Note: the PDK is modified. The flow below ran on IHP SG13G2 with a modified .lib file, in which the cells' delays, pin capacitances and power were randomly rescaled. The results are therefore not those of the original IHP SG13G2. The other PDK files (.lef, .gds, wire RC) are unchanged.

--- src/rtl/gpio_result_drain.sv ---
// Captures core results on valid rising edges and drains them as 16-bit GPIO frames.
// Define DRAIN_PARITY_EN to append a 5th XOR parity word to every frame.
module gpio_result_drain #(
  parameter int DEPTH = 4,
  parameter int CNT_W = 3
) (
  input  logic             clk,
  input  logic             reset,
  input  logic [31:0]      W,
  input  logic [23:0]      L,
  input  logic [1:0]       B,
  input  logic             valid,
  input  logic             gpio_ack,
  output logic [15:0]      gpio_out,
  output logic             gpio_stb,
  output logic             empty,
  output logic             full,
  output logic [CNT_W-1:0] level,
  output logic             overflow
);

  localparam int AW = $clog2(DEPTH);
`ifdef DRAIN_PARITY_EN
  localparam logic [2:0] LAST = 3'd4;
`else
  localparam logic [2:0] LAST = 3'd3;
`endif

  typedef enum logic {IDLE, SEND} state_t;

  logic [57:0]      mem [DEPTH];
  logic [AW-1:0]    wp;
  logic [AW-1:0]    rp;
  logic [AW-1:0]    rp_nx;
  logic [CNT_W-1:0] cnt;
  logic             valid_q;
  state_t           state;
  logic [2:0]       idx;
  logic             cap;
  logic             xfer;
  logic             pop;
  logic             wr;

  function automatic logic [15:0] word(
    input logic [57:0] r,
    input logic [2:0]  i
  );
    logic [15:0] w0, w1, w2, w3;
    w0 = {4'hA, 2'b00, r[57:56], r[55:48]};
    w1 = r[47:32];
    w2 = r[31:16];
    w3 = r[15:0];
    case (i)
      3'd0:    word = w0;
      3'd1:    word = w1;
      3'd2:    word = w2;
      3'd3:    word = w3;
`ifdef DRAIN_PARITY_EN
      3'd4:    word = w0 ^ w1 ^ w2 ^ w3;
`endif
      default: word = 16'h0;
    endcase
  endfunction

  assign rp_nx = rp + AW'(1);
  assign cap   = valid && !valid_q;
  assign xfer  = (state == SEND) && gpio_stb && gpio_ack;
  assign pop   = xfer && (idx == LAST);
  // A pop on the same edge frees the slot, so a full FIFO still accepts.
  assign wr    = cap && (!full || pop);
  assign empty = (cnt == '0);
  assign full  = (cnt == CNT_W'(DEPTH));
  assign level = cnt;

  always_ff @(posedge clk) begin
    if (wr) mem[wp] <= {B, L, W};
  end

  always_ff @(posedge clk) begin
    if (!reset) begin
      valid_q  <= 1'b0;
      wp       <= '0;
      rp       <= '0;
      cnt      <= '0;
      overflow <= 1'b0;
    end else begin
      valid_q <= valid;
      if (wr) wp <= wp + AW'(1);
      if (pop) rp <= rp_nx;
      if (cap && !wr) overflow <= 1'b1;
      case ({wr, pop})
        2'b10:   cnt <= cnt + CNT_W'(1);
        2'b01:   cnt <= cnt - CNT_W'(1);
        default: cnt <= cnt;
      endcase
    end
  end

  always_ff @(posedge clk) begin
    if (!reset) begin
      state    <= IDLE;
      idx      <= 3'd0;
      gpio_out <= 16'h0;
      gpio_stb <= 1'b0;
    end else begin
      case (state)
        IDLE: begin
          if (!empty) begin
            state    <= SEND;
            idx      <= 3'd0;
            gpio_out <= word(mem[rp], 3'd0);
            gpio_stb <= 1'b1;
          end
        end
        SEND: begin
          if (xfer) begin
            if (idx != LAST) begin
              idx      <= idx + 3'd1;
              gpio_out <= word(mem[rp], idx + 3'd1);
            end else if (cnt > CNT_W'(1)) begin
              idx      <= 3'd0;
              gpio_out <= word(mem[rp_nx], 3'd0);
            end else begin
              state    <= IDLE;
              idx      <= 3'd0;
              gpio_out <= 16'h0;
              gpio_stb <= 1'b0;
            end
          end
        end
        default: state <= IDLE;
      endcase
    end
  end

endmodule

--- config.mk ---
export PLATFORM = ihp-sg13g2
export DESIGN_NAME = gpio_result_drain
export DESIGN_NICKNAME = d
export VERILOG_FILES = /design/src/rtl/gpio_result_drain.sv
export SDC_FILE = /design/constraint.sdc
export NUM_CORES = 1
export LEC_CHECK = 0
export BUFFER_PORTS_ARGS = -buffer_cell sg13g2_buf_4
export CAP_MARGIN = 20
export CORE_MARGIN = 35
export CORE_UTILIZATION = 35
export CTS_BUF_LIST = sg13g2_buf_4
export DETAILED_ROUTE_END_ITERATION = 6
export GPL_TIMING_DRIVEN = 0
export LIB_FILES = /design/modified/sg13g2_stdcell_typ_1p20V_25C.lib
export PLACE_DENSITY = 0.59
export SLEW_MARGIN = 20
export SYNTH_ARGS = -nofsm -noshare
export SYNTH_HDL_FRONTEND = slang
export SYNTH_SLANG_ARGS = --single-unit
--- constraint.sdc ---
create_clock -name clk -period 1.9 [get_ports clk]
set_input_delay 0.57 -clock clk [delete_from_list [all_inputs] [get_ports clk]]
set_output_delay 0.57 -clock clk [all_outputs]
set_load 0.05 [all_outputs]
--- ihp-sg13g2_excerpts/config.mk ---
# Some lines of ihp-sg13g2/config.mk
# The design's config.mk overrides what is set with ?=.
export DONT_USE_CELLS += \
sg13g2_lgcp_1 \
sg13g2_sighold \
sg13g2_slgcp_1 \
sg13g2_dfrbp_2
export IO_PLACER_V ?= Metal2
export IO_PLACER_H ?= Metal3
export MIN_ROUTING_LAYER    ?= Metal2
export MAX_ROUTING_LAYER    ?= Metal5
--- ihp-sg13g2_excerpts/tech.lef ---
# Some lines of ihp-sg13g2/lef/sg13g2_tech.lef
LAYER Metal2
  TYPE ROUTING ;
  DIRECTION VERTICAL ;
  PITCH 0.48 ;
  WIDTH 0.20 ;
END Metal2
LAYER Metal3
  TYPE ROUTING ;
  DIRECTION HORIZONTAL ;
  PITCH 0.42 ;
  WIDTH 0.20 ;
END Metal3
LAYER Metal4
  TYPE ROUTING ;
  DIRECTION VERTICAL ;
  PITCH 0.48 ;
  WIDTH 0.20 ;
END Metal4
LAYER Metal5
  TYPE ROUTING ;
  DIRECTION HORIZONTAL ;
  PITCH 0.42 ;
  WIDTH 0.20 ;
END Metal5
# Some lines of ihp-sg13g2/lef/sg13g2_stdcell.lef
SITE CoreSite
  CLASS CORE ;
  SIZE 0.48 BY 3.78 ;
END CoreSite
--- ihp-sg13g2_excerpts/setRC.tcl ---
# Some lines of ihp-sg13g2/setRC.tcl
# kohm/um and pF/um, for estimates until the routed wires are extracted.
set_layer_rc -layer Metal2 -resistance 2.53519E-03 -capacitance 1.69121E-04
set_layer_rc -layer Metal3 -resistance 1.54329E-03 -capacitance 1.82832E-04
set_layer_rc -layer Metal4 -resistance 6.31424E-04 -capacitance 1.66454E-04
set_layer_rc -layer Metal5 -resistance 6.84051E-04 -capacitance 8.57431E-05
set_wire_rc -signal -resistance 2.07259E-03 -capacitance 1.73072E-04
set_wire_rc -clock -resistance 2.48603E-03 -capacitance 1.44812E-04
--- ihp-sg13g2_excerpts/modified/cells.lib ---
/* modified .lib: these are not the original PDK's values */
/* Excerpt of the modified library that the flow read. It holds, for a selection of cell families,
   the type with the most instances after synthesis of run 1. Some cells of the worst setup path
   after layout of run 1 are included. Delay tables are given for some arcs of that path, cut to the
   rows and columns near its slews and loads. Of an arc's conditions, only those that set its delay
   on the path are kept. The other tables are samples, cut to their first index points. Other cells,
   attributes and tables are omitted. */
/* /design/modified/sg13g2_stdcell_typ_1p20V_25C.lib (modified) */
library (sg13g2_stdcell_typ_1p20V_25C) {
  delay_model : table_lookup;
  capacitive_load_unit (1,pf);
  leakage_power_unit : "1pW";
  time_unit : "1ns";
  voltage_unit : "1V";
  nom_voltage : 1.2;
  power_lut_template (POWER_7x7ds1) {
    variable_1 : input_transition_time;
    variable_2 : total_output_net_capacitance;
  }
  lu_table_template (TIMING_DELAY_7x7ds1) {
    variable_1 : input_net_transition;
    variable_2 : total_output_net_capacitance;
  }
  power_lut_template (passive_POWER_7x1ds1) {
    variable_1 : input_transition_time;
  }
  cell (sg13g2_a21oi_1) {
    area : 9.072;
    cell_leakage_power : 123.635;
    pin (Y) {
      direction : "output";
      function : "!((A1*A2)+B1)";
    }
    pin (A1) {
      direction : "input";
      capacitance : 0.00262211;
    }
    pin (A2) {
      direction : "input";
      capacitance : 0.00265306;
    }
    pin (B1) {
      direction : "input";
      capacitance : 0.00250411;
    }
  }
  cell (sg13g2_a22oi_1) {
    area : 10.8486;
    pin (Y) {
      direction : "output";
      function : "!((A1*A2)+(B1*B2))";
      timing () {
        related_pin : "B1";
        timing_sense : negative_unate;
        timing_type : combinational;
        when : "(A1 * !A2)";
        cell_rise (TIMING_DELAY_7x7ds1) {
          index_1 ("0.0186, 0.0966, 0.174");
          index_2 ("0.001, 0.0234");
          values ( \
            "0.051311, 0.170357", \
            "0.0788342, 0.202704", \
            "0.0976077, 0.233671" \
          );
        }
      }
    }
    pin (A1) {
      direction : "input";
      capacitance : 0.00270014;
    }
    pin (A2) {
      direction : "input";
      capacitance : 0.00269325;
    }
    pin (B1) {
      direction : "input";
      capacitance : 0.00264295;
    }
    pin (B2) {
      direction : "input";
      capacitance : 0.00262339;
    }
  }
  cell (sg13g2_and2_1) {
    area : 9.072;
    cell_leakage_power : 94.9509;
    pin (X) {
      direction : "output";
      function : "(A*B)";
      timing () {
        related_pin : "A";
        timing_sense : positive_unate;
        timing_type : combinational;
        cell_fall (TIMING_DELAY_7x7ds1) {
          index_1 ("0.0186, 0.0966, 0.174");
          index_2 ("0.001, 0.0234");
          values ( \
            "0.0383387, 0.0763626", \
            "0.0611575, 0.100129", \
            "0.07538, 0.115442" \
          );
        }
      }
    }
    pin (A) {
      direction : "input";
      capacitance : 0.00167809;
    }
    pin (B) {
      direction : "input";
      capacitance : 0.00167384;
    }
  }
  cell (sg13g2_buf_1) {
    area : 7.2576;
    cell_leakage_power : 112.523;
    pin (X) {
      direction : "output";
      function : "A";
    }
    pin (A) {
      direction : "input";
      capacitance : 0.0014712;
    }
  }
  cell (sg13g2_buf_4) {
    area : 14.5152;
    pin (X) {
      direction : "output";
      function : "A";
      timing () {
        related_pin : "A";
        timing_sense : positive_unate;
        timing_type : combinational;
        cell_rise (TIMING_DELAY_7x7ds1) {
          index_1 ("0.0186, 0.0966, 0.174");
          index_2 ("0.001, 0.0936");
          values ( \
            "0.0843266, 0.174302", \
            "0.133949, 0.225331", \
            "0.169062, 0.263387" \
          );
        }
      }
    }
    pin (A) {
      direction : "input";
      capacitance : 0.0024064;
    }
  }
  cell (sg13g2_dfrbpq_1) {
    area : 48.9888;
    cell_leakage_power : 398.202;
    pin (Q) {
      direction : "output";
      function : "IQ";
      timing () {
        related_pin : "CLK";
        timing_sense : non_unate;
        timing_type : rising_edge;
        cell_rise (TIMING_DELAY_7x7ds1) {
          index_1 ("0.0186, 0.0966");
          index_2 ("0.001, 0.0234");
          values ( \
            "0.134428, 0.190538", \
            "0.166739, 0.223344" \
          );
        }
      }
    }
    pin (CLK) {
      direction : "input";
      capacitance : 0.00254811;
      internal_power () {
        rise_power (passive_POWER_7x1ds1) {
          index_1 ("0.0186, 0.0966, 0.174");
          values ( \
            "0.0117096, 0.0113001, 0.0113281" \
          );
        }
      }
    }
    pin (D) {
      direction : "input";
      capacitance : 0.00130605;
    }
    pin (RESET_B) {
      direction : "input";
      capacitance : 0.00467973;
    }
    ff (IQ,IQN) {
      clear : "RESET_B'";
      clocked_on : "CLK";
      next_state : "D";
    }
  }
  cell (sg13g2_inv_1) {
    area : 5.4432;
    cell_leakage_power : 45.9923;
    pin (Y) {
      direction : "output";
      function : "!(A)";
      timing () {
        related_pin : "A";
        timing_sense : negative_unate;
        timing_type : combinational;
        cell_rise (TIMING_DELAY_7x7ds1) {
          index_1 ("0.0186, 0.0966");
          index_2 ("0.001, 0.0234");
          values ( \
            "0.0203591, 0.0840479", \
            "0.0394351, 0.126105" \
          );
        }
      }
    }
    pin (A) {
      direction : "input";
      capacitance : 0.00186384;
    }
  }
  cell (sg13g2_mux2_1) {
    area : 18.144;
    cell_leakage_power : 135.486;
    pin (X) {
      direction : "output";
      function : "(!S*A0)+(S*A1)";
      internal_power () {
        related_pin : "S";
        rise_power (POWER_7x7ds1) {
          index_1 ("0.0186, 0.0966, 0.174");
          index_2 ("0.001, 0.0234");
          values ( \
            "0.0126167, 0.0131457", \
            "0.0124897, 0.012992", \
            "0.0124464, 0.0128502" \
          );
        }
      }
    }
    pin (A0) {
      direction : "input";
      capacitance : 0.00230786;
    }
    pin (A1) {
      direction : "input";
      capacitance : 0.00239423;
    }
    pin (S) {
      direction : "input";
      capacitance : 0.00419176;
    }
  }
  cell (sg13g2_mux4_1) {
    area : 38.1024;
    pin (X) {
      direction : "output";
      function : "(A0*(!S0*!S1))+(A1*(S0*!S1))+(A2*(!S0*S1))+(A3*(S0*S1))";
      timing () {
        related_pin : "S0";
        timing_sense : negative_unate;
        timing_type : combinational;
        when : "(A2 * !A3 * S1)";
        cell_fall (TIMING_DELAY_7x7ds1) {
          index_1 ("0.0186, 0.0966");
          index_2 ("0.001, 0.0234, 0.039");
          values ( \
            "0.190938, 0.270263, 0.309685", \
            "0.229739, 0.308926, 0.348454" \
          );
        }
      }
    }
    pin (A0) {
      direction : "input";
      capacitance : 0.00230939;
    }
    pin (A1) {
      direction : "input";
      capacitance : 0.00229058;
    }
    pin (A2) {
      direction : "input";
      capacitance : 0.00230827;
    }
    pin (A3) {
      direction : "input";
      capacitance : 0.00235953;
    }
    pin (S0) {
      direction : "input";
      capacitance : 0.00684649;
    }
    pin (S1) {
      direction : "input";
      capacitance : 0.00416498;
    }
  }
  cell (sg13g2_nand3_1) {
    area : 9.072;
    cell_leakage_power : 56.6701;
    pin (Y) {
      direction : "output";
      function : "!(A*B*C)";
      timing () {
        related_pin : "C";
        timing_sense : negative_unate;
        timing_type : combinational;
        cell_fall (TIMING_DELAY_7x7ds1) {
          index_1 ("0.0186, 0.0966");
          index_2 ("0.001, 0.0234, 0.039");
          values ( \
            "0.0565796, 0.190588, 0.282589", \
            "0.082064, 0.221525, 0.314019" \
          );
        }
      }
    }
    pin (A) {
      direction : "input";
      capacitance : 0.00290857;
    }
    pin (B) {
      direction : "input";
      capacitance : 0.00303958;
    }
    pin (C) {
      direction : "input";
      capacitance : 0.00300896;
    }
  }
  cell (sg13g2_nor2_1) {
    area : 7.2576;
    cell_leakage_power : 62.1926;
    pin (Y) {
      direction : "output";
      function : "!(A+B)";
      timing () {
        related_pin : "A";
        timing_sense : negative_unate;
        timing_type : combinational;
        cell_rise (TIMING_DELAY_7x7ds1) {
          index_1 ("0.0186, 0.0966, 0.174");
          index_2 ("0.001, 0.0234");
          values ( \
            "0.0289441, 0.119313", \
            "0.0452713, 0.140788", \
            "0.0541429, 0.159525" \
          );
        }
      }
    }
    pin (A) {
      direction : "input";
      capacitance : 0.00212848;
    }
    pin (B) {
      direction : "input";
      capacitance : 0.00204334;
    }
  }
  cell (sg13g2_o21ai_1) {
    area : 9.072;
    cell_leakage_power : 106.378;
    pin (Y) {
      direction : "output";
      function : "!((A1+A2)*B1)";
      timing () {
        related_pin : "A1";
        timing_sense : negative_unate;
        timing_type : combinational;
        cell_rise (TIMING_DELAY_7x7ds1) {
          index_1 ("0.0186, 0.0966");
          index_2 ("0.001, 0.0234");
          values ( \
            "0.0421101, 0.140885", \
            "0.0600694, 0.1613" \
          );
        }
      }
      internal_power () {
        related_pin : "B1";
        rise_power (POWER_7x7ds1) {
          index_1 ("0.0186, 0.0966, 0.174");
          index_2 ("0.001, 0.0234");
          values ( \
            "0.00179519, 0.00233957", \
            "0.00163261, 0.00208938", \
            "0.00178979, 0.00193604" \
          );
        }
      }
    }
    pin (A1) {
      direction : "input";
      capacitance : 0.00266352;
    }
    pin (A2) {
      direction : "input";
      capacitance : 0.00263907;
    }
    pin (B1) {
      direction : "input";
      capacitance : 0.00253561;
    }
  }
  cell (sg13g2_or2_1) {
    area : 9.072;
    cell_leakage_power : 105.703;
    pin (X) {
      direction : "output";
      function : "(A+B)";
      timing () {
        related_pin : "A";
        timing_sense : positive_unate;
        timing_type : combinational;
        cell_rise (TIMING_DELAY_7x7ds1) {
          index_1 ("0.0186, 0.0966");
          index_2 ("0.001, 0.0234");
          values ( \
            "0.0394567, 0.0856387", \
            "0.0654713, 0.11202" \
          );
        }
      }
    }
    pin (A) {
      direction : "input";
      capacitance : 0.00162938;
    }
    pin (B) {
      direction : "input";
      capacitance : 0.0015161;
    }
  }
  cell (sg13g2_tiehi) {
    area : 7.2576;
    cell_leakage_power : 42.9689;
    pin (L_HI) {
      direction : "output";
      function : "1";
    }
  }
  cell (sg13g2_xnor2_1) {
    area : 14.5152;
    cell_leakage_power : 120.756;
    pin (Y) {
      direction : "output";
      function : "!(A^B)";
      timing () {
        related_pin : "A";
        timing_sense : non_unate;
        timing_type : combinational;
        cell_rise (TIMING_DELAY_7x7ds1) {
          index_1 ("0.0186, 0.0966");
          index_2 ("0.001, 0.0234, 0.039");
          values ( \
            "0.0625555, 0.214377, 0.317799", \
            "0.0942285, 0.25137, 0.355211" \
          );
        }
      }
    }
    pin (A) {
      direction : "input";
      capacitance : 0.00382282;
    }
    pin (B) {
      direction : "input";
      capacitance : 0.00346005;
    }
  }
}
(results with the modified .lib)
* The excerpt's cells in the synthesized netlist of run 1
** Instances and area
- dfrbpq_1 :: count 264, area 12933.0 µm²
- mux2_1 :: count 253, area 4590.4 µm²
- mux4_1 :: count 63, area 2400.5 µm²
- buf_1 :: count 28, area 203.2 µm²
- o21ai_1 :: count 25, area 226.8 µm²
- a21oi_1 :: count 24, area 217.7 µm²
- nor2_1 :: count 21, area 152.4 µm²
- buf_4 :: count 19, area 275.8 µm²
- nand3_1 :: count 14, area 127.0 µm²
- a22oi_1 :: count 12, area 130.2 µm²
- and2_1 :: count 10, area 90.7 µm²
- inv_1 :: count 8, area 43.5 µm²
- or2_1 :: count 7, area 63.5 µm²
- xnor2_1 :: count 4, area 58.1 µm²
- tiehi :: count 1, area 7.3 µm²
- types not in the excerpt (16) :: count 80, area 1202.9 µm²
- all cells :: count 833, area 22723.1 µm²

* Slew, load and delay along the final worst setup path of run 1
With extracted wires. A load is pins plus wire; the timer also models wire resistance, so a delay can differ from the table's value at that load.
** Launch
- Kind :: reg2reg
- Clock arrival at the launching flip-flop :: 0.4955 ns
** Arc by arc
- dfrbpq_1 :: timing arc CLK -> Q, edges rise -> rise, input wire delay 0.0000 ns, input transition 0.0482 ns, fanout 1, load 0.0059 pF, arc delay 0.1591 ns
- buf_4 :: timing arc A -> X, edges rise -> rise, input wire delay 0.0001 ns, input transition 0.0300 ns, fanout 3, load 0.0272 pF, arc delay 0.1169 ns
- buf_4 :: timing arc A -> X, edges rise -> rise, input wire delay 0.0007 ns, input transition 0.0510 ns, fanout 8, load 0.0895 pF, arc delay 0.1890 ns
- buf_4 :: timing arc A -> X, edges rise -> rise, input wire delay 0.0033 ns, input transition 0.1242 ns, fanout 3, load 0.0264 pF, arc delay 0.1717 ns
- buf_4 :: timing arc A -> X, edges rise -> rise, input wire delay 0.0001 ns, input transition 0.0543 ns, fanout 8, load 0.0910 pF, arc delay 0.1943 ns
- buf_2 :: timing arc A -> X, edges rise -> rise, input wire delay 0.0004 ns, input transition 0.1254 ns, fanout 3, load 0.0508 pF, arc delay 0.2130 ns
- buf_8 :: timing arc A -> X, edges rise -> rise, input wire delay 0.0019 ns, input transition 0.1315 ns, fanout 8, load 0.0852 pF, arc delay 0.1625 ns
- mux4_1 :: timing arc S0 -> X, edges rise -> fall, input wire delay 0.0011 ns, input transition 0.0684 ns, fanout 1, load 0.0090 pF, arc delay 0.2441 ns
- a22oi_1 :: timing arc B1 -> Y, edges fall -> rise, input wire delay 0.0001 ns, input transition 0.0594 ns, fanout 1, load 0.0047 pF, arc delay 0.0856 ns
- nand3_1 :: timing arc C -> Y, edges rise -> fall, input wire delay 0.0000 ns, input transition 0.0953 ns, fanout 1, load 0.0029 pF, arc delay 0.0935 ns
- and2_1 :: timing arc A -> X, edges fall -> fall, input wire delay 0.0000 ns, input transition 0.0619 ns, fanout 1, load 0.0022 pF, arc delay 0.0532 ns
** End of the path
- Arrival time :: 2.1861 ns
- Required time :: 2.2945 ns
- Setup slack :: 0.1084 ns

(results with the modified .lib)
==> summary.md, run 1 <==
The flow ran to the end, but the final reports show violations. The final reports fail on fanout limit. The tools report the hold-fix buffer count after cts as 0. The largest net degree at the start of global routing is 17, and the vertical extent of the die is 325 um. Prior to clock tree synthesis, the placed netlist has a worst setup slack of -0.886 ns.

The first global-routing pass estimated 71600 um of wire. The logs give 1 for the number of max-fanout violations in the final report and 2.29 ns for the critical path data required time. The initial antenna violation count is 0, and the standby leakage power is 1800 nW. The initial DRC count was 380; the footprint of the flip-flops and latches was 12900 um^2.

The post-synthesis cell count is 833, and the number of filler cells placed in the layout is 3631. The starting density of the core was 0.358. The logs give 1377 for the count of nets after finishing and 4 for the number of iterations in the first detailed-routing pass. Summed over all instances, the cell type with the most area after synthesis is dfrbpq_1.

Setup total negative slack on the finished layout was measured at 0 ns. The kind of path behind the tightest hold check was in2reg. Clock skew on the completed layout was measured at 0.0243 ns. Utilization of the core after routing: 0.444. Cell internal power was estimated by the tool at 14.2 mW. For the count of final max-slew check failures, the log shows 0.

The root buffer cell chosen for the clock tree is buf_4. The number of buffers added by the clock tree synthesis step was 83. The tools report the number of global-route vias before repair as 8649. The flow inserted 0 tap cells. Hold-critical path depth: 2. At the pin with the least slew margin, the transition time is 0.490 ns. After layout, the worst setup slack is 0.108 ns.

Leaving out fill and tap cells, the most frequent cells in the layout are 264 x dfrbpq_1, 264 x tiehi, 253 x mux2_1. The worst-case IR drop observed on VDD is 0.00916 V. The run gives 4 as the H-tree depth reported by CTS.

The area fraction of the dominant cell type after synthesis was 0.569. The final critical-path share of the clock period was 0.943; the total number of vias was 7872. The flop and latch count out of synthesis is 264, and the depth of the most critical reg-to-reg path is 10.

The post-synthesis average cell area was 27.3 um^2. The tools report the number of hold violations in the final report as 0. The tools report the floorplan row count as 66.

The placeable core region is 63500 um^2. Category of the critical setup timing path: reg2reg. The run gives 0.0613 as the total global-route track usage. Summing all multi-input logic gate instances after layout gives 8670 um^2. The fraction of power consumed by the clock network is 0.225. The proportion of power drawn by combinational gates came out at 0.148.

For this run, design rule violations remaining after detail routing come to 0. Dividing total power by cell area gives a power density of 598 nW/um^2. For this design the total switching power over the nets is 2.64 mW. The yosys synthesis warning count was 1. TritonCTS built the clock tree. In this run the worst path has a maximum fanout of 8.

The repair_antennas step left the layout with diodes totalling 0. The clock passes through at most 3 buffers. Setup repair after global routing left no endpoint under its margin. Final setup violation count: 0.

The number of port buffers works out to 83. The max-cap check violation count came out at 0. In this run the horizontal extent of the chip is 325 um. Summing every instance area after synthesis gives 22700 um^2. The run gives 0.50 ns as the worst-skew pair later-pin latency.

The run gives 85 as the count of pins on the block boundary. Based on the critical path, the design can be clocked at up to 558 MHz. The tools report the type of origin of the critical path as a register. After synthesis, the cell types taking the most area are dfrbpq_1 57%, mux2_1 20%, mux4_1 11%, buf_4 1.2%, buf_8 1.1%. For the finished layout, the period the worst path requires is 1.79 ns. The sink count of the clock tree was 264. The logs give 0.805 for the normalized max-slew margin and 49900 um for the total wirelength of the detailed-routed design.

The count of nets left with antenna violations once routing finished came out at 0. The run gives 0.569 as the post-synthesis sequential area ratio. The endpoint type of the worst setup path is a register. The total overflow left after global routing is 0. Fraction of final layout cells sized beyond drive strength 1: 0.208. Relative to the synthesized area, the layout overhead comes to 23.9%.

Routability-driven placement finished with a final weighted congestion of 0.487. CTS clock-pin slew for the worst setup and hold paths: 0.05 ns. Vias per cell: 5.81.

The share of total power consumed by net switching is 0.156, and the worst endpoint data arrival time is 2.19 ns. The average wire per standard cell is 36.8 um, and the distinct cell type count of the synthesized netlist is 31. The tools report the part of the power in registers as 0.627. The area of the die was 105000 um^2; the total half-perimeter wirelength after legalization and detailed placement was 38800 um.
-- what timing repair did --
item	4_1_cts	5_1_grt
hold endpoints to repair	0	0
pin swaps	1	0
setup buffers	0	0
resized for setup	30	15
endpoints found under the setup margin	84	89
-- per-stage QoR --
step                      total power, mW  area (um^2)  instances  hold slack, ns
after CTS                            16.9        28100       1355           0.187
after floorplan                      12.4        24600       1096           0.264
after detailed placement             13.2        26200       1231           0.225
final                                16.9        28200       1354           0.228
after global routing                 17.5        28200       1354           0.145
after global placement               13.1        25800       1179           0.221
-- path summary, 6_finish.rpt --
| check | endpoint | slack, ns | startpoint |
|---|---|---|---|
| worst max-delay path | gpio_out[4] | 0.11 | register |
| worst max register to register | gpio_out[4] | 0.11 | register |
| worst min register to register | overflow | 0.23 | overflow |
| worst min-delay path | valid_q | 0.23 | valid |
-- power by group through the flow --
stage | registers (mW) | logic [mW] | clock network, mW
after global routing | 10.7 | 2.67 | 4.09
after detailed placement | 10.7 | 2.48 | 0
after CTS | 10.6 | 2.50 | 3.82
final | 10.6 | 2.49 | 3.80
after global placement | 10.7 | 2.41 | 0
after floorplan | 10.6 | 1.86 | 0
-- flip-flops by register name (all words and copies together), names as in the netlist, named ones only --
| name | flops |
|---|---|
| gpio_out | 16 |
| gpio_stb | 1 |
| idx | 3 |
| level | 3 |
| mem | 232 |
| overflow | 1 |
| rp | 2 |
| state | 1 |
| valid_q | 1 |
| wp | 2 |
-- cell families (layout without fill, tap and decap cells) --
family	count (synthesis)	after routing	synth area share
AOI/OAI and AO/OA	79	79	0.0366
xor gates and xnor gates	6	6	0.00383
buffers and inverters	83	341	0.0492
DFF	264	264	0.569
muxes	316	316	0.308
other	1	264	0.000319
and+or+nand+nor	84	84	0.0333
-- per-layer routing --
| layer | track usage | routed length [um] | vias to the layer above | share of wire |
|---|---|---|---|---|
| Metal1 | - | - | 4125 | - |
| Metal2 | 0.144 | 25800 | 3672 | 0.52 |
| Metal3 | 0.104 | 23300 | 75 | 0.47 |
| Metal4 | 0.000789 | 767 | 0 | 0.015 |
| Metal5 | 0 | 0 | - | 0 |
-- synth_stat cells (all sizes together) --
cell type    n
tiehi        1
dfrbpq     264
nor2        21
o21ai       25
a221oi      14
xor2         2
nand2       11
a21o         3
and3         4
buf         75
or2          7
mux4        63
inv          8
and2        10
or3          1
nor3         6
a21oi       25
mux2       253
nor2b        6
nand3b       2
a22oi       12
nand3       14
or4          1
nand2b       1
xnor2        4
-- critical path: stages, from the launching register on --
cell,delay [ns]
dfrbpq_1,0.16
buf_4,0.12
buf_4,0.19
buf_4,0.17
buf_4,0.19
buf_2,0.21
buf_8,0.16
mux4_1,0.24
a22oi_1,0.09
nand3_1,0.09
and2_1,0.05
-- layout make-up --
class / instances / share of cell area
tie cells: 264 / 0.0680
multi-input cells: 485 / 0.308
inverters: 8 / 0.00155
repair buffers: 135 / 0.0620
plain buffers: 74 / 0.0381
clock inverters: 2 / 0.000515
clock buffers: 122 / 0.0629
flip-flops and latches: 264 / 0.459
Power figures use the tool's default switching activity.
==> run 2: changes to the inputs <==
RECOVER_POWER = 100   (was unset)
(results with the modified .lib)
==> run 2 against run 1 <==
  * The flow still finishes with violations (fanout limit)
  * Count of clock-buffer cells in the layout unchanged
  * First-iteration DRC count decreased by 0.26%
  * Critical path depth increased by 1
  * Maximum frequency increased by 0.27%
  * Final cell count unchanged
  * Sequential power about the same
  * Largest power group unchanged
==> summary.md, run 2 (synthesis gave the netlist of run 1 again) <==
TritonCTS built the clock tree. The standard cell area after detailed placement was 26200 um^2; the area of the die was 105000 um^2. The run finished, with violations left. The maximum root-to-sink buffer count is 3, and the number of max-fanout violations in the final report is 1. In this run the top signal layer used is Metal5.

The endpoint type of the worst setup path is a register. After routing the design area is 27900 um^2. Ranked by flip-flop count, first place goes to mem. The synthesis-to-finish area growth is 23.0%, and the wire length on Metal2 is 25900 um. Timing analysis after detailed placement gives a worst setup slack of -0.886 ns.

The critical path contains buffers and inverters numbering 6 combined. The largest registers in the layout are mem x232, gpio_out x16. The tools report the clock root buffer as buf_4. The launch point of the worst hold path is overflow. The timing-limited maximum frequency is 560 MHz, and the critical path data required time is 2.28 ns. 85 I/O pins were placed. Number of iterations in the first detailed-routing pass: 5.

After detailed routing, the number of remaining DRC violations is 0. The die outline width is 325 um. The worst setup slack after layout was 0.113 ns.

Diode insertion count for antenna repair: 0. Critical register-to-register path startpoint: idx[2]. The most frequent cell on the critical path was buf_4. Dividing the detail-routed wire length by the instance count gives 36.8 um. At the later pin of the worst-skew pair, clock insertion delay measures 0.50 ns.

The placer congestion estimate is 0.487, and the largest net degree at the start of global routing is 17. The total power per unit cell area came out at 602 nW/um^2. Leaving out fill and tap cells, the most frequent cells in the layout are 264 x dfrbpq_1, 264 x tiehi, 253 x mux2_1. Flip-flop count of the largest register, all copies and words added: 232.

The H-tree was split into 4 levels. The start point of the critical path is idx[2]. The final critical-path share of the clock period came out at 0.940. The logs give 8649 for the number of global-route vias before repair and 66 for the floorplan row count. The fraction of final layout cells sized beyond drive strength 1 came out at 0.188. For the remaining antenna violation count after routing, the log shows 0. The path class of the tightest hold or removal check is reg2reg. For this run, the post-layout net count is 1377. The run gives 0 as the count of final max-slew check failures. Setup repair after global routing left no endpoint under its margin. Setup total negative slack on the finished layout was measured at 0 ns. The delay of the slowest critical-path stage is 0.32 ns. The total number of vias is 7902, and the number of buffers added by the clock tree synthesis step is 83.

Summed over all nets, wire length on Metal3 after detailed routing comes to 23300 um. The cell class contributing the biggest share of worst-path delay was buffers and inverters. The total overflow left after global routing is 0. The worst setup path is of the reg2reg kind.

The CTS clock-pin slew for the worst setup and hold paths is 0.04 ns, and the vias per cell is 5.84. The transition time at the pin with the least slew margin was 0.492 ns. STA classifies the critical path startpoint as a register. The placeable core region was 63500 um^2; the number of port buffers was 83.

The routed length on Metal4 is 670 um, and the sink count of the clock tree is 264. Along the worst path, the maximum fanout reaches 8. The run gives 0.440 as the utilization of the core after routing. The initial DRC count is 379, and the maximum resistive drop on vdd is 0.00915 V. The total wirelength of the detailed-routed design is 49900 um, and the total half-perimeter wirelength after legalization and detailed placement is 38800 um.

The tightest hold path in the finished design has a slack of 0.228 ns. The final reports fail on fanout limit. The number of setup buffers added after CTS is 0.

Final setup violation count: 0. Max-cap violations in this run came to 0. Vertical extent of the die: 325 um. Standby leakage power: 1800 nW.

The tools report the total global-route track usage as 0.0613. The largest individual stage delay along the critical path comes from the cell buf_2. The first global-routing pass estimated 71600 um of wire.

The normalized max-slew margin is 0.804, and the number of hold violations in the final report is 0. Tap insertion was completed with 0 tapcells. The initial antenna violation count was 0; the final worst clock skew was 0.0241 ns. For the worst setup path, the data arrival time is 2.16 ns. Walking the worst path, the cells encountered are buf_4 -> nand3b_1 -> buf_4 -> or2_1 -> buf_4 -> a21o_1 -> nor3_2 -> buf_8 -> buf_1 -> buf_2 -> mux2_1. The final critical delay including setup and external delays works out to 1.79 ns.

The starting density of the core came out at 0.358.
==> run 2: cell count changes in the layout (fill, tap and decap cells not counted) <==
cell and change:
buf_1 +28, buf_4 -29, buf_2 +2, buf_8 -1
==> run 2: worst paths after layout <==
path,slack (ns),endpoint,cells after the start
min reg2reg,0.23,overflow,2
min,0.23,overflow,2
max,0.11,mem[0][29],11
max reg2reg,0.11,mem[0][29],11
==> run 2: final cells by class <==
type | count | area [um^2]
Sequential cell | 264 | 12900
Multi-Input combinational cell | 485 | 8670
Buffer | 74 | 1030
Tie cell | 264 | 1920
Inverter | 8 | 43.5
Clock buffer | 122 | 1770
Timing Repair Buffer | 135 | 1560
Clock inverter | 2 | 14.5
Fill cell | 3651 | 35500
==> run 2: repair_timing <==
| item | 4_1_cts | 5_1_grt |
|---|---|---|
| pin swaps | 1 | 0 |
| setup endpoints to repair | 84 | 89 |
| resized for setup | 30 | 15 |
| hold buffers | 0 | 0 |
==> run 2: power by group <==
group | total [mW] | switching [mW] | internal [mW]
clock | 3.79 | 1.40 | 2.39
sequential | 10.6 | 0.486 | 10.1
combinational | 2.44 | 0.754 | 1.69
total | 16.8 | 2.64 | 14.2
==> run 2: stage by stage <==
| stage | std cells | power (mW) |
|---|---|---|
| floorplan | 1096 | 12.4 |
| global placement | 1179 | 13.1 |
| detailed placement | 1231 | 13.2 |
| CTS | 1355 | 16.9 |
| global route | 1354 | 17.4 |
| finish | 1354 | 16.8 |
==> run 2: per-layer routing <==
| layer | GRT usage | vias up |
|---|---|---|
| Metal4 | 0.000789 | 4 |
| Metal1 | - | 4121 |
| Metal5 | 0 | - |
| Metal3 | 0.104 | 80 |
| Metal2 | 0.144 | 3697 |
==> run 2: worst reg2reg max path, delay by kind of cell (launching register included) <==
kind,cells,stage delay [ns]
AND/OR/NAND/NOR,3,0.24
flip-flops,1,0.15
AO/OA/AOI/OAI,1,0.15
multiplexers,1,0.21
buffers and inverters,6,0.95
==> run 3: changes to the inputs <==
CORE_UTILIZATION = 40   (was 35)
PLACE_DENSITY = 0.65   (was 0.59)
(results with the modified .lib)
==> run 3 against run 2 <==
  * The flow still finishes with violations (fanout limit)
  * Maximum frequency down 2.5%
  * Non-clock buffer count up 1
  * Global-route usage up 0.49 points
  * Die area down 9.9%
==> summary.md, run 3 (synthesis gave the netlist of run 1 again) <==
The flow ran to the end, but the final reports show violations. The checks that failed: fanout limit. The global routing usage on Metal2 is 0.159, and the count of nets after finishing is 1377. The final worst clock skew came out at 0.0216 ns. The H-tree was split into 4 levels. The worst hold path terminates at valid_q.

Setup slack on the worst reg-to-reg path comes out at 0.07 ns. The tools report the largest net degree at the start of global routing as 17. Static timing analysis puts the maximum clock frequency at 546 MHz. The number of hold violations in the final report was 0. In the routed design, unresolved DRC markers number 0. The detailed router finished its first iteration with 405 violations.

The vias per cell was 5.77. For the starting density of the core, the log shows 0.407. The count of final max-slew check failures was 0. The smallest clock period supported by the final layout is computed as 1.83 ns. The number of placed instances, taps included, is 1231. The worst setup slack after layout was 0.0681 ns. The global routing stage identified its most utilized layer as Metal2. At the pin with the least slew margin, the transition time is 0.475 ns. The hold-critical path depth was 2. In the final layout, the multi-input gates occupy 8670 um^2. Measured along the y axis, the die boundary spans 308 um. The tools report the diode insertion count for antenna repair as 0. Across the whole layout, storage elements account for 12900 um^2. For the leftover overflow at the end of global routing, the log shows 0.

The endpoint type of the worst setup path is a register. The die outline width was 308 um. TritonCTS built the clock tree. The run gives 16.9 mW as the total power.

The Metal3 track demand over resource in global routing came out at 0.110. The area of the die is 95100 um^2, and the critical-path maximum fanout is 8. The root buffer cell chosen for the clock tree is buf_4. In this run the power density over the cells is 603 nW/um^2. The run gives 0.50 ns as the worst-skew pair later-pin latency. In the layout the commonest cells are 264 x dfrbpq_1, 264 x tiehi, 253 x mux2_1. The final route contains 7854 vias. The first global-routing pass estimated 69700 um of wire. The worst-case setup slack after placement was -0.769 ns. In this run the worst hold path is classified as in2reg. The region available for standard cell placement spans 55800 um^2. The worst hold path begins at valid. In this run the core area contains 62 standard-cell rows.

The tools report the utilization of the core after routing as 0.502. The run gives 0 as the initial antenna violation count. Register containing the most flip-flops in the final layout: mem. The finished layout holds 1362 standard cells, fillers aside. Relative to the synthesized area, the layout overhead comes to 23.2%.

Average wire per standard cell: 35.3 um. The count of pins on the block boundary is 85. The logs give 264 for the sink count of the clock tree and 2.23 ns for the worst endpoint data arrival time. Category of the critical setup timing path: reg2reg. The total half-perimeter wirelength after legalization and detailed placement came out at 37400 um. The number of global-route vias before repair was 8703; the number of max-fanout violations in the final report was 1.

Metal4 global-route usage: 0. Routability-driven placement finished with a final weighted congestion of 0.490. The worst register-to-register path ends at gpio_out[13]. Setup violations remaining at the end of the flow were counted as 0. The first detailed-routing pass ran for 4 iterations. The CTS clock-pin slew for the worst setup and hold paths works out to 0.05 ns.

The fraction of final layout cells sized beyond drive strength 1 is 0.189, and the standby leakage power is 1440 nW. Wires add up to 48100 um. The final critical-path share of the clock period came out at 0.964. The run gives 0.0662 as the total global-route track usage.

During placement, the flow inserted port buffers numbering 83. Normalized max-slew margin: 0.811. Across the run, the number of max-cap violations was 0. The flow inserted 0 tap cells.

The flip-flop count of the largest register, all copies and words added works out to 232. VDD sags by at most 0.00463 V. Type of origin of the critical path: a register. Setup repair after global routing left no endpoint under its margin. For the worst setup path, the data required time is 2.30 ns. The longest clock path from root to sink contains 3 buffers.

The depth of the most critical reg-to-reg path is 8, and the remaining antenna violation count after routing is 0. The largest registers in the layout are mem x232, gpio_out x16. Counting the fill cells in the layout gives 3027. The number of buffers added by the clock tree synthesis step is 82.
## run 3: changes by cell type in the layout (fill, tap and decap cells not counted), sizes merged
cell	delta
buf	+3
inv	+5
## run 3: cell type report
cell class,instances,area share
clock inverters,7,0.00181
repair buffers,135,0.0555
multi-input cells,485,0.309
tie cells,264,0.0684
flip-flops and latches,264,0.462
plain buffers,75,0.0371
inverters,8,0.00156
clock buffers,124,0.0643
## run 3: how the worst max path moves through the flow
stage,start,to,cells after the start
2_1_floorplan,gpio_ack,mem[0][52],9
3_3_place_gp,gpio_ack,mem[0][4],10
4_1_cts,idx[2],mem[3][45],13
5_1_grt,idx[1],mem[2][33],11
6_report,register,gpio_out[13],8
3_5_place_dp,register,gpio_out[5],10
## run 3: what timing repair did
item	CTS	global route
setup endpoints to repair	80	69
hold buffers	0	0
resized for setup	27	10
setup buffers	0	0
## run 3: report_power, final
part,internal [mW],switching (mW)
sequential,10.1,0.490
clock,2.44,1.40
combinational,1.69,0.761
total,14.2,2.65
## run 3: through the flow
step / instance area (um^2) / TNS [ns] / hold WS, ns
final: 28000 / 0 / 0.215
after global routing: 28000 / 0 / 0.138
after global placement: 25800 / 0 / 0.220
after CTS: 28100 / 0 / 0.186
after floorplan: 24600 / 0 / 0.264
after detailed placement: 26200 / -77.19 / 0.228
## run 3: worst max-delay path: stages, from the launching register on
cell and delay [ns]:
dfrbpq_1 0.16, buf_4 0.13, buf_4 0.15, buf_4 0.21
buf_2 0.20, buf_2 0.24, mux4_1 0.29, a221oi_1 0.30
nor2_1 0.06
## run 3: metal layers
layer | wire length, um | vias up
Metal1 | - | 4129
Metal3 | 21900 | 74
Metal4 | 402 | 0
Metal5 | 0 | -
Metal2 | 25700 | 3651
